`src/rtl/traffic_light_monitor.sv`:
```
// Purpose: watches a traffic-light controller's lamps and 7-segment countdown and flags illegal behaviour.
// Latency: 1 clock from a sampleEn cycle to updated outputs.
// Backpressure: none; every sampleEn strobe is evaluated and no sample is ever held off.
//
// Ports:
//   clock, reset              : single clock, synchronous active-high reset
//   sampleEn                  : one-cycle strobe marking a display sample point
//   ledRed/ledGreen/ledYellow : observed lamp outputs
//   led7Seg1, led7Seg0        : observed tens / units segments, {g,f,e,d,c,b,a}, active-low
//   digitValue                : last valid decoded count (tens*10+units)
//   phase                     : 0 IDLE, 1 RED, 2 GREEN, 3 YELLOW
//   sampleValid               : one-cycle pulse when a fully valid sample updated digitValue/phase
//   errFlags                  : sticky {errOrder, errCount, errLamp, errSeg}
//   errPulse                  : one-cycle pulse when the sample raised any error
//   cycleCount                : completed RED->GREEN->YELLOW->RED cycles, wraps at 256
module traffic_light_monitor #(
    parameter int RED_TIME    = 30,
    parameter int GREEN_TIME  = 27,
    parameter int YELLOW_TIME = 3
) (
    input  logic       clock,
    input  logic       reset,
    input  logic       sampleEn,
    input  logic       ledRed,
    input  logic       ledGreen,
    input  logic       ledYellow,
    input  logic [6:0] led7Seg1,
    input  logic [6:0] led7Seg0,
    output logic [6:0] digitValue,
    output logic [1:0] phase,
    output logic       sampleValid,
    output logic [3:0] errFlags,
    output logic       errPulse,
    output logic [7:0] cycleCount
);

    typedef enum logic [1:0] {
        ST_IDLE   = 2'd0,
        ST_RED    = 2'd1,
        ST_GREEN  = 2'd2,
        ST_YELLOW = 2'd3
    } phase_t;

    localparam int ERR_SEG   = 0;
    localparam int ERR_LAMP  = 1;
    localparam int ERR_COUNT = 2;
    localparam int ERR_ORDER = 3;

    // Registered state. val_q doubles as the "previous value" the next
    // sample is checked against, so it only moves on fully valid samples.
    phase_t      state_q, state_d;
    logic [6:0]  val_q, val_d;
    logic [7:0]  cyc_q, cyc_d;
    logic [3:0]  flags_q, flags_d;
    logic        vld_q, vld_d;
    logic        pulse_q, pulse_d;

    // Combinational view of the current sample.
    logic [4:0]  tens_dec, units_dec;
    logic        seg_ok, lamp_ok;
    phase_t      obs_phase;
    logic [6:0]  obs_val;
    logic [3:0]  err_now;

    // Returns {valid, digit}; anything outside the ten legal glyphs is invalid.
    function automatic logic [4:0] seg_decode(input logic [6:0] seg);
        case (seg)
            7'b1000000: seg_decode = {1'b1, 4'd0};
            7'b1111001: seg_decode = {1'b1, 4'd1};
            7'b0100100: seg_decode = {1'b1, 4'd2};
            7'b0110000: seg_decode = {1'b1, 4'd3};
            7'b0011001: seg_decode = {1'b1, 4'd4};
            7'b0010010: seg_decode = {1'b1, 4'd5};
            7'b0000010: seg_decode = {1'b1, 4'd6};
            7'b1111000: seg_decode = {1'b1, 4'd7};
            7'b0000000: seg_decode = {1'b1, 4'd8};
            7'b0010000: seg_decode = {1'b1, 4'd9};
            default:    seg_decode = 5'd0;
        endcase
    endfunction

    function automatic phase_t phase_succ(input phase_t p);
        case (p)
            ST_RED:    phase_succ = ST_GREEN;
            ST_GREEN:  phase_succ = ST_YELLOW;
            default:   phase_succ = ST_RED;
        endcase
    endfunction

    function automatic logic [6:0] phase_time(input phase_t p);
        case (p)
            ST_RED:    phase_time = 7'(RED_TIME);
            ST_GREEN:  phase_time = 7'(GREEN_TIME);
            ST_YELLOW: phase_time = 7'(YELLOW_TIME);
            default:   phase_time = 7'd0;
        endcase
    endfunction

    // Sample decode: segments, lamp one-hot check, numeric value.
    always_comb begin
        tens_dec  = seg_decode(led7Seg1);
        units_dec = seg_decode(led7Seg0);
        seg_ok    = tens_dec[4] & units_dec[4];
        lamp_ok   = 1'b0;
        obs_phase = ST_IDLE;
        case ({ledRed, ledGreen, ledYellow})
            3'b100:  begin lamp_ok = 1'b1; obs_phase = ST_RED;    end
            3'b010:  begin lamp_ok = 1'b1; obs_phase = ST_GREEN;  end
            3'b001:  begin lamp_ok = 1'b1; obs_phase = ST_YELLOW; end
            default: begin lamp_ok = 1'b0; obs_phase = ST_IDLE;   end
        endcase
        obs_val = 7'(tens_dec[3:0]) * 7'd10 + 7'(units_dec[3:0]);
    end

    // Next-state / output logic.
    always_comb begin
        state_d = state_q;
        val_d   = val_q;
        cyc_d   = cyc_q;
        flags_d = flags_q;
        vld_d   = 1'b0;
        pulse_d = 1'b0;
        err_now = 4'd0;

        if (sampleEn) begin
            err_now[ERR_SEG]  = ~seg_ok;
            err_now[ERR_LAMP] = ~lamp_ok;

            if (seg_ok && lamp_ok) begin
                vld_d = 1'b1;
                // IDLE just locks onto whatever is shown; no history to check against.
                if (state_q != ST_IDLE) begin
                    if (obs_phase == state_q) begin
                        // Counting down within a phase; a stuck 0 is also a count fault.
                        if ((val_q == 7'd0) || (obs_val != val_q - 7'd1))
                            err_now[ERR_COUNT] = 1'b1;
                    end else begin
                        if (obs_phase != phase_succ(state_q))
                            err_now[ERR_ORDER] = 1'b1;
                        if ((val_q != 7'd0) || (obs_val != phase_time(obs_phase)))
                            err_now[ERR_COUNT] = 1'b1;
                        if ((state_q == ST_YELLOW) && (obs_phase == ST_RED) && !err_now[ERR_COUNT])
                            cyc_d = cyc_q + 8'd1;
                    end
                end
                // Always resync to what was observed so one fault gives one pulse.
                state_d = obs_phase;
                val_d   = obs_val;
            end

            pulse_d = |err_now;
            flags_d = flags_q | err_now;
        end
    end

    always_ff @(posedge clock) begin
        if (reset) begin
            state_q <= ST_IDLE;
            val_q   <= 7'd0;
            cyc_q   <= 8'd0;
            flags_q <= 4'd0;
            vld_q   <= 1'b0;
            pulse_q <= 1'b0;
        end else begin
            state_q <= state_d;
            val_q   <= val_d;
            cyc_q   <= cyc_d;
            flags_q <= flags_d;
            vld_q   <= vld_d;
            pulse_q <= pulse_d;
        end
    end

    assign digitValue  = val_q;
    assign phase       = state_q;
    assign sampleValid = vld_q;
    assign errFlags    = flags_q;
    assign errPulse    = pulse_q;
    assign cycleCount  = cyc_q;

endmodule

```
`config.mk`:
```
export PLATFORM = asap7
export DESIGN_NAME = traffic_light_monitor
export DESIGN_NICKNAME = d
export VERILOG_FILES = /design/src/rtl/traffic_light_monitor.sv
export SDC_FILE = /design/constraint.sdc
export NUM_CORES = 1
export LEC_CHECK = 0
export ABC_AREA = 1
export BUFFER_PORTS_ARGS = -buffer_cell BUFx2_ASAP7_75t_R
export CORE_AREA = 0.5 0.5 12.6 8
export CORNER = BC
export DETAILED_ROUTE_END_ITERATION = 6
export DIE_AREA = 0 0 13.1 8.5
export PLACE_DENSITY = 0.65
export SLEW_MARGIN = 0
export SYNTH_ARGS = -nofsm -noshare
export SYNTH_HDL_FRONTEND = slang
export SYNTH_SLANG_ARGS = --single-unit
export TNS_END_PERCENT = 1
```
`constraint.sdc`:
```
# times in ps, capacitances in fF
create_clock -name clock -period 330 [get_ports clock]
set_clock_uncertainty 5 [all_clocks]
set_input_delay 33 -clock clock [delete_from_list [all_inputs] [get_ports clock]]
set_output_delay 33 -clock clock [all_outputs]
set_load 3 [all_outputs]
```
==> metrics, run 1 <==
Synth top area share=17.33%; post_cts resized=0; die width=13.10 um; worst-margin pin slew=104.8 ps; overall power=274.4 uW; clock root cell=BUFx4; ratio of cells with drive above 1 in the final layout=38.00%; number of vias per cell=5.994; final hold slack=10.75 ps; ANT nets after route=0; HP Start=reset; R2R setup slack=63 ps; Vias=3021; Synth Instances=354; post-synth cell types=29; RSZ-0062 raised after global routing=no; post-route cell area=48.77 um2; IO buf count=42; worst r2r path cells=13; syn nets=376; fillers=478; Pwr Density=5627 mW/mm2; CTS Buffer Depth=2; HP Class=input pin to register; FF-to-FF Start=digitValue[0]; Post-CTS Setup Repair Bufs=0; largest net degree at the start of global routing=15; Hold Crit Endpoint=cycleCount[5]; Starting Density=44.08%; Peak VDD IR=2.178 mV; largest area contributor in the netlist=DFFHQNx1; fin. max-slew vios=0; P_leak=0.03423 uW; CP endpoint kind=register; syn avg cell area=0.1093 um2; die footprint=111.4 um2; crit path launch type=input pin; most frequent cells in the layout=67 x INVx1, 56 x NOR2x1, 53 x BUFx3; grt ovf=0; Setup Viol. Count Final=0; Yosys warnings=1; commonest non-fill, non-tap cell in the layout=INVx1; final core occ=55.56%; CTS tree=built; Seq. cell area=6.707 um2; first-pass GRT wire length=1161 um; Hold Path Depth=2; synthesis-to-finish area growth=26.04%; row count=27; dpl cells=500; post-synthesis sequential area ratio=17.33%; io pins=43; Critical Path AT=330 ps; most area-consuming cells after synthesis=DFFHQNx1 17%, NOR2x1 13%, NAND2x1 12%; Core Region=87.79 um2; hold buffers post-CTS=0; Final GP Congestion=0.5332; worst skew pair latency=41 ps; DR WL/cell=1.387 um; HPWL after DPL=621.4 um; number of global-route vias before repair=2711; routed wire length=699 um; DRT Pass-1 Iters=2; Num CTS Buffers=3; Hold Violations, Final=0; Worst Path Max Fanout=6; final net count=473; multi-input logic area=28.31 um2; Crit Path Category=input pin to register; # DRC=0; Required @ worst endpoint=354 ps; dpl cell area=48.23 um2; final period utilization=92.69%; Clk pin slew, worst setup/hold paths=20 ps; relative slew slack=67.26%; CTS H-Tree Depth=1; Cell Area, Synth=38.70 um2; post-synthesis register bit count=23; die height=8.500 um; all-layer global routing usage=8.142%; maximum capacitance violations=0; Antenna diodes=0; outcome=finished, final reports clean; TritonCTS Sinks=23; achievable frequency=3269 MHz; Detailed Route Iter0 Violations=25; reg-to-reg endpoint=cycleCount[3]; minimum clock period=305.9 ps; fin cells=504
kinds of logic (layout without fill, tap and decap cells):
logic type / after synthesis / after routing / share of synthesized area, %
AND/OR/NAND/NOR: 166 / 166 / 44.95
buffers and inverters: 81 / 177 / 11.12
AO/OA/AOI/OAI: 62 / 62 / 17.26
flip-flops: 23 / 23 / 17.33
XOR/XNOR: 20 / 20 / 8.289
adder cells (fa/ha/maj): 2 / 2 / 1.055
layout make-up:
| cell class | instances | share of cell area, % |
|---|---|---|
| clock buffers | 4 | 1.106 |
| inverters | 74 | 6.876 |
| repair buffers | 99 | 16.98 |
| well taps | 54 | 3.229 |
| flip-flops and latches | 23 | 13.75 |
| multi-input cells | 250 | 58.06 |
sequential cells by signal, indices dropped and copies added (netlist names):
| name | count |
|---|---|
| cycleCount | 8 |
| digitValue | 7 |
| errFlags | 4 |
| errPulse | 1 |
| phase | 2 |
| sampleValid | 1 |
worst max-delay path by stage:
stage	from	endpoint	slack (ps)
finish	led7Seg1[2]	cycleCount[6]	24
global route	led7Seg1[2]	cycleCount[6]	12
CTS	led7Seg1[2]	cycleCount[6]	26
detailed placement	led7Seg1[2]	cycleCount[6]	-15
global placement	led7Seg1[2]	cycleCount[6]	-10
floorplan	led7Seg1[5]	cycleCount[1]	-2
stage by stage:
step	worst slack [ps]	setup TNS, ps
floorplan	-1.746	-3.401
global placement	-10.08	-76.72
detailed placement	-15.45	-140.1
CTS	25.91	0
global route	12.22	0
finish	24.14	0
synthesized netlist by cell type:
cell,count
AOI21x1,23
NAND3x1,21
BUFx3,2
AO21x1,14
OAI22x1,1
AND3x1,7
BUFx2,2
DFFHQNx1,23
NOR2x2,6
NAND2x1,53
OA21x2,12
XOR2x2,20
OA211x2,2
INVx2,5
AND4x1,1
BUFx12f,2
NAND2x2,5
OR4x1,2
AO32x1,2
OR2x2,1
NOR2x1,58
OR5x1,1
BUFx6f,1
NAND3x2,2
NOR3x1,3
AND2x2,6
INVx1,69
OAI21x1,8
FAx1,2
power by group:
group          total (uW)  internal [uW]  leakage [uW]  switching, uW
logic                91.2           38.1        0.0300           53.1
clock network        77.0           42.3      0.000457           34.6
registers             106            106       0.00377          0.624
critical path, cell delays in order:
cell,delay [ps]
BUFx2,16
NOR2x2,16
NAND2x2,18
NOR2x1,14
NOR2x2,14
NAND2x2,11
INVx2,9
FAx1,39
INVx1,17
XOR2x2,22
NAND3x1,14
AOI21x1,10
OAI21x1,8
AOI21x1,9
NAND2x1,13
NOR2x2,16
BUFx6f,18
AO21x1,16
AOI21x1,9
routing by layer:
metal / vias to the layer above / GRT usage, % / wire length [um]
M5: 0 / 1.126 / 13
M7: - / 0 / 0
M3: 150 / 12.61 / 271
M1: 1274 / - / -
M2: 1575 / 23.92 / 349
M4: 22 / 2.027 / 66
M6: 0 / 0 / 0
Note: power is estimated with default switching activity, not from simulation.
==> run 2: changes to the inputs <==
- BUFFER_PORTS_ARGS: -buffer_cell BUFx2_ASAP7_75t_R -> -buffer_cell BUFx4_ASAP7_75t_R
- RECOVER_POWER: unset -> 25
==> run 2 against run 1 <==
Net effect: combinational power up 3.3%; sequential cell count unchanged; register-to-register slack better by 2 ps; first-iteration DRC count up 28%; largest cell class unchanged; clock power down 1%; cell count down 0.20%; largest power group unchanged; sequential power about the same; global-route usage up 0.21 points.
==> metrics, run 2 (synthesized netlist as in run 1, its figures left out) <==
outcome=finished, final reports clean; CP endpoint kind=register; RSZ-0062 raised after global routing=no; grt ovf=0 (unchanged); DRT Pass-1 Iters=2 (unchanged); final period utilization=91.35% (-1.3 points); Peak VDD IR=2.214 mV (+1.7%); Seq. cell area=6.707 um2 (unchanged); HP Class=input pin to register; number of vias per cell=5.859 (-2.3%); CP Launch Point=led7Seg1[1]; crit path launch type=input pin; first-pass GRT wire length=1171 um (+0.86%); ANT nets after route=0 (unchanged); Starting Density=44.08% (unchanged); Pwr Density=5538 mW/mm2 (-1.6%); FF-to-FF Start=digitValue[0]; Crit Path Category=input pin to register; largest net degree at the start of global routing=15 (unchanged); IO buf count=42 (unchanged); achievable frequency=3317 MHz (+1.5%); Required @ worst endpoint=356 ps (+2 ps); R2R setup slack=65 ps (+2 ps); hold buffers post-CTS=0 (unchanged); worst-margin pin slew=108.0 ps (+3.200 ps); TritonCTS Sinks=23 (unchanged); relative slew slack=66.26% (-1.0 points); # DRC=0 (unchanged); worst r2r path cells=13 (unchanged); minimum clock period=301.5 ps (-4.396 ps); Setup Viol. Count Final=0 (unchanged); Num CTS Buffers=3 (unchanged); post_cts resized=0 (unchanged); CTS Buffer Depth=2 (unchanged); Clk pin slew, worst setup/hold paths=19 ps (-2 ps); clock root cell=BUFx4; Post-CTS Setup Repair Bufs=0 (unchanged); die footprint=111.4 um2 (unchanged); Core Region=87.79 um2 (unchanged); Antenna diodes=0 (unchanged); worst skew pair latency=40 ps (about the same); Worst Path Max Fanout=8 (+2); maximum capacitance violations=0 (unchanged); Vias=2947 (-2.4%); synthesis-to-finish area growth=28.98%; io pins=43 (unchanged); CTS tree=built; Final GP Congestion=0.5400 (+1.3%); setup ws final=28.53 ps (+4.396 ps); P_leak=0.03563 uW (+4.1%); ratio of cells with drive above 1 in the final layout=37.86% (-0.14 points); Critical Path AT=327 ps (-2 ps); all-layer global routing usage=8.356% (+0.21 points); fin. max-slew vios=0 (unchanged); Detailed Route Iter0 Violations=32 (+28%); die width=13.10 um (unchanged); fillers=517 (+8.2%); CTS H-Tree Depth=1 (unchanged); row count=27 (unchanged); routed wire length=703 um (+0.57%); die height=8.500 um (unchanged); final net count=472 (-0.21%); HPWL after DPL=623.3 um (+0.31%); Setup crit end=cycleCount[1]; multi-input logic area=28.31 um2 (unchanged); max FFs per register=8 (unchanged); Place WS=-15.27 ps (+0.1821 ps); final setup TNS=0 ps (unchanged); DR WL/cell=1.398 um (+0.77%); Hold Violations, Final=0 (unchanged); number of global-route vias before repair=2748 (+1.4%); commonest non-fill, non-tap cell in the layout=INVx1; reg-to-reg endpoint=cycleCount[1]; most frequent cells in the layout=67 x INVx1, 56 x NOR2x1, 52 x BUFx3
[run 2: final cells by class]
type / count / area share (%)
clock buffers: 4 / 1.081
inverters: 74 / 6.719
multi-input cells: 250 / 56.73
flip-flops and latches: 23 / 13.44
well taps: 54 / 3.155
repair buffers: 98 / 18.87
[run 2: worst min path at each step]
| stage | slack, ps | end | startpoint | depth (start not counted) |
|---|---|---|---|---|
| floorplan | 29 | errFlags[0] | errFlags[0] | 1 |
| detailed placement | 30 | errFlags[0] | errFlags[0] | 1 |
| global placement | 30 | errFlags[0] | errFlags[0] | 1 |
| global route | 7 | cycleCount[6] | reset | 2 |
| CTS | 7 | cycleCount[5] | reset | 2 |
| finish | 7 | cycleCount[6] | reset | 2 |
[run 2: power breakdown]
group	total [uW]	switching, uW	internal (uW)
Clock	75.9	33.5	42.3
Sequential	106	0.636	106
Combinational	94.2	52.9	41.2
Total	276	87.1	189
[run 2: worst max-delay path: stages]
cell and delay (ps):
BUFx4 19, INVx2 6, NOR2x1 10, NAND2x2 15, NOR2x1 14, NOR2x2 14, NAND2x2 11, INVx2 9
FAx1 38, INVx1 16, XOR2x2 22, NAND3x1 14, AOI21x1 10, OAI21x1 8, AOI21x1 9, NAND2x1 13
NOR2x2 15, BUFx6f 19, AO21x1 18, AOI21x1 9
[run 2: per-stage QoR]
stage | hold WS (ps) | cells | cell area [um2] | utilization [%] | power, uW
2_1_floorplan | 29.02 | 354 | 39.60 | - | 173.4
5_1_grt | 6.980 | 503 | 49.91 | 56.85 | 284.0
6_report | 6.673 | 503 | 49.91 | 56.85 | 276.4
4_1_cts | 7.014 | 503 | 49.91 | 56.85 | 277.8
3_5_place_dp | 30.42 | 499 | 49.37 | 56.24 | 205.0
3_3_place_gp | 30.09 | 499 | 49.37 | 56.24 | 204.1
[run 2: per-layer routing]
| metal | routed length (um) | up-vias | GRT usage [%] | part of all wire (%) |
|---|---|---|---|---|
| M5 | 13 | 0 | 1.166 | 1.8 |
| M7 | 0 | - | 0 | 0 |
| M2 | 363 | 1523 | 24.02 | 52 |
| M1 | - | 1272 | - | - |
| M6 | 0 | 0 | 0 | 0 |
| M3 | 273 | 130 | 13.41 | 39 |
| M4 | 52 | 22 | 1.990 | 7.4 |
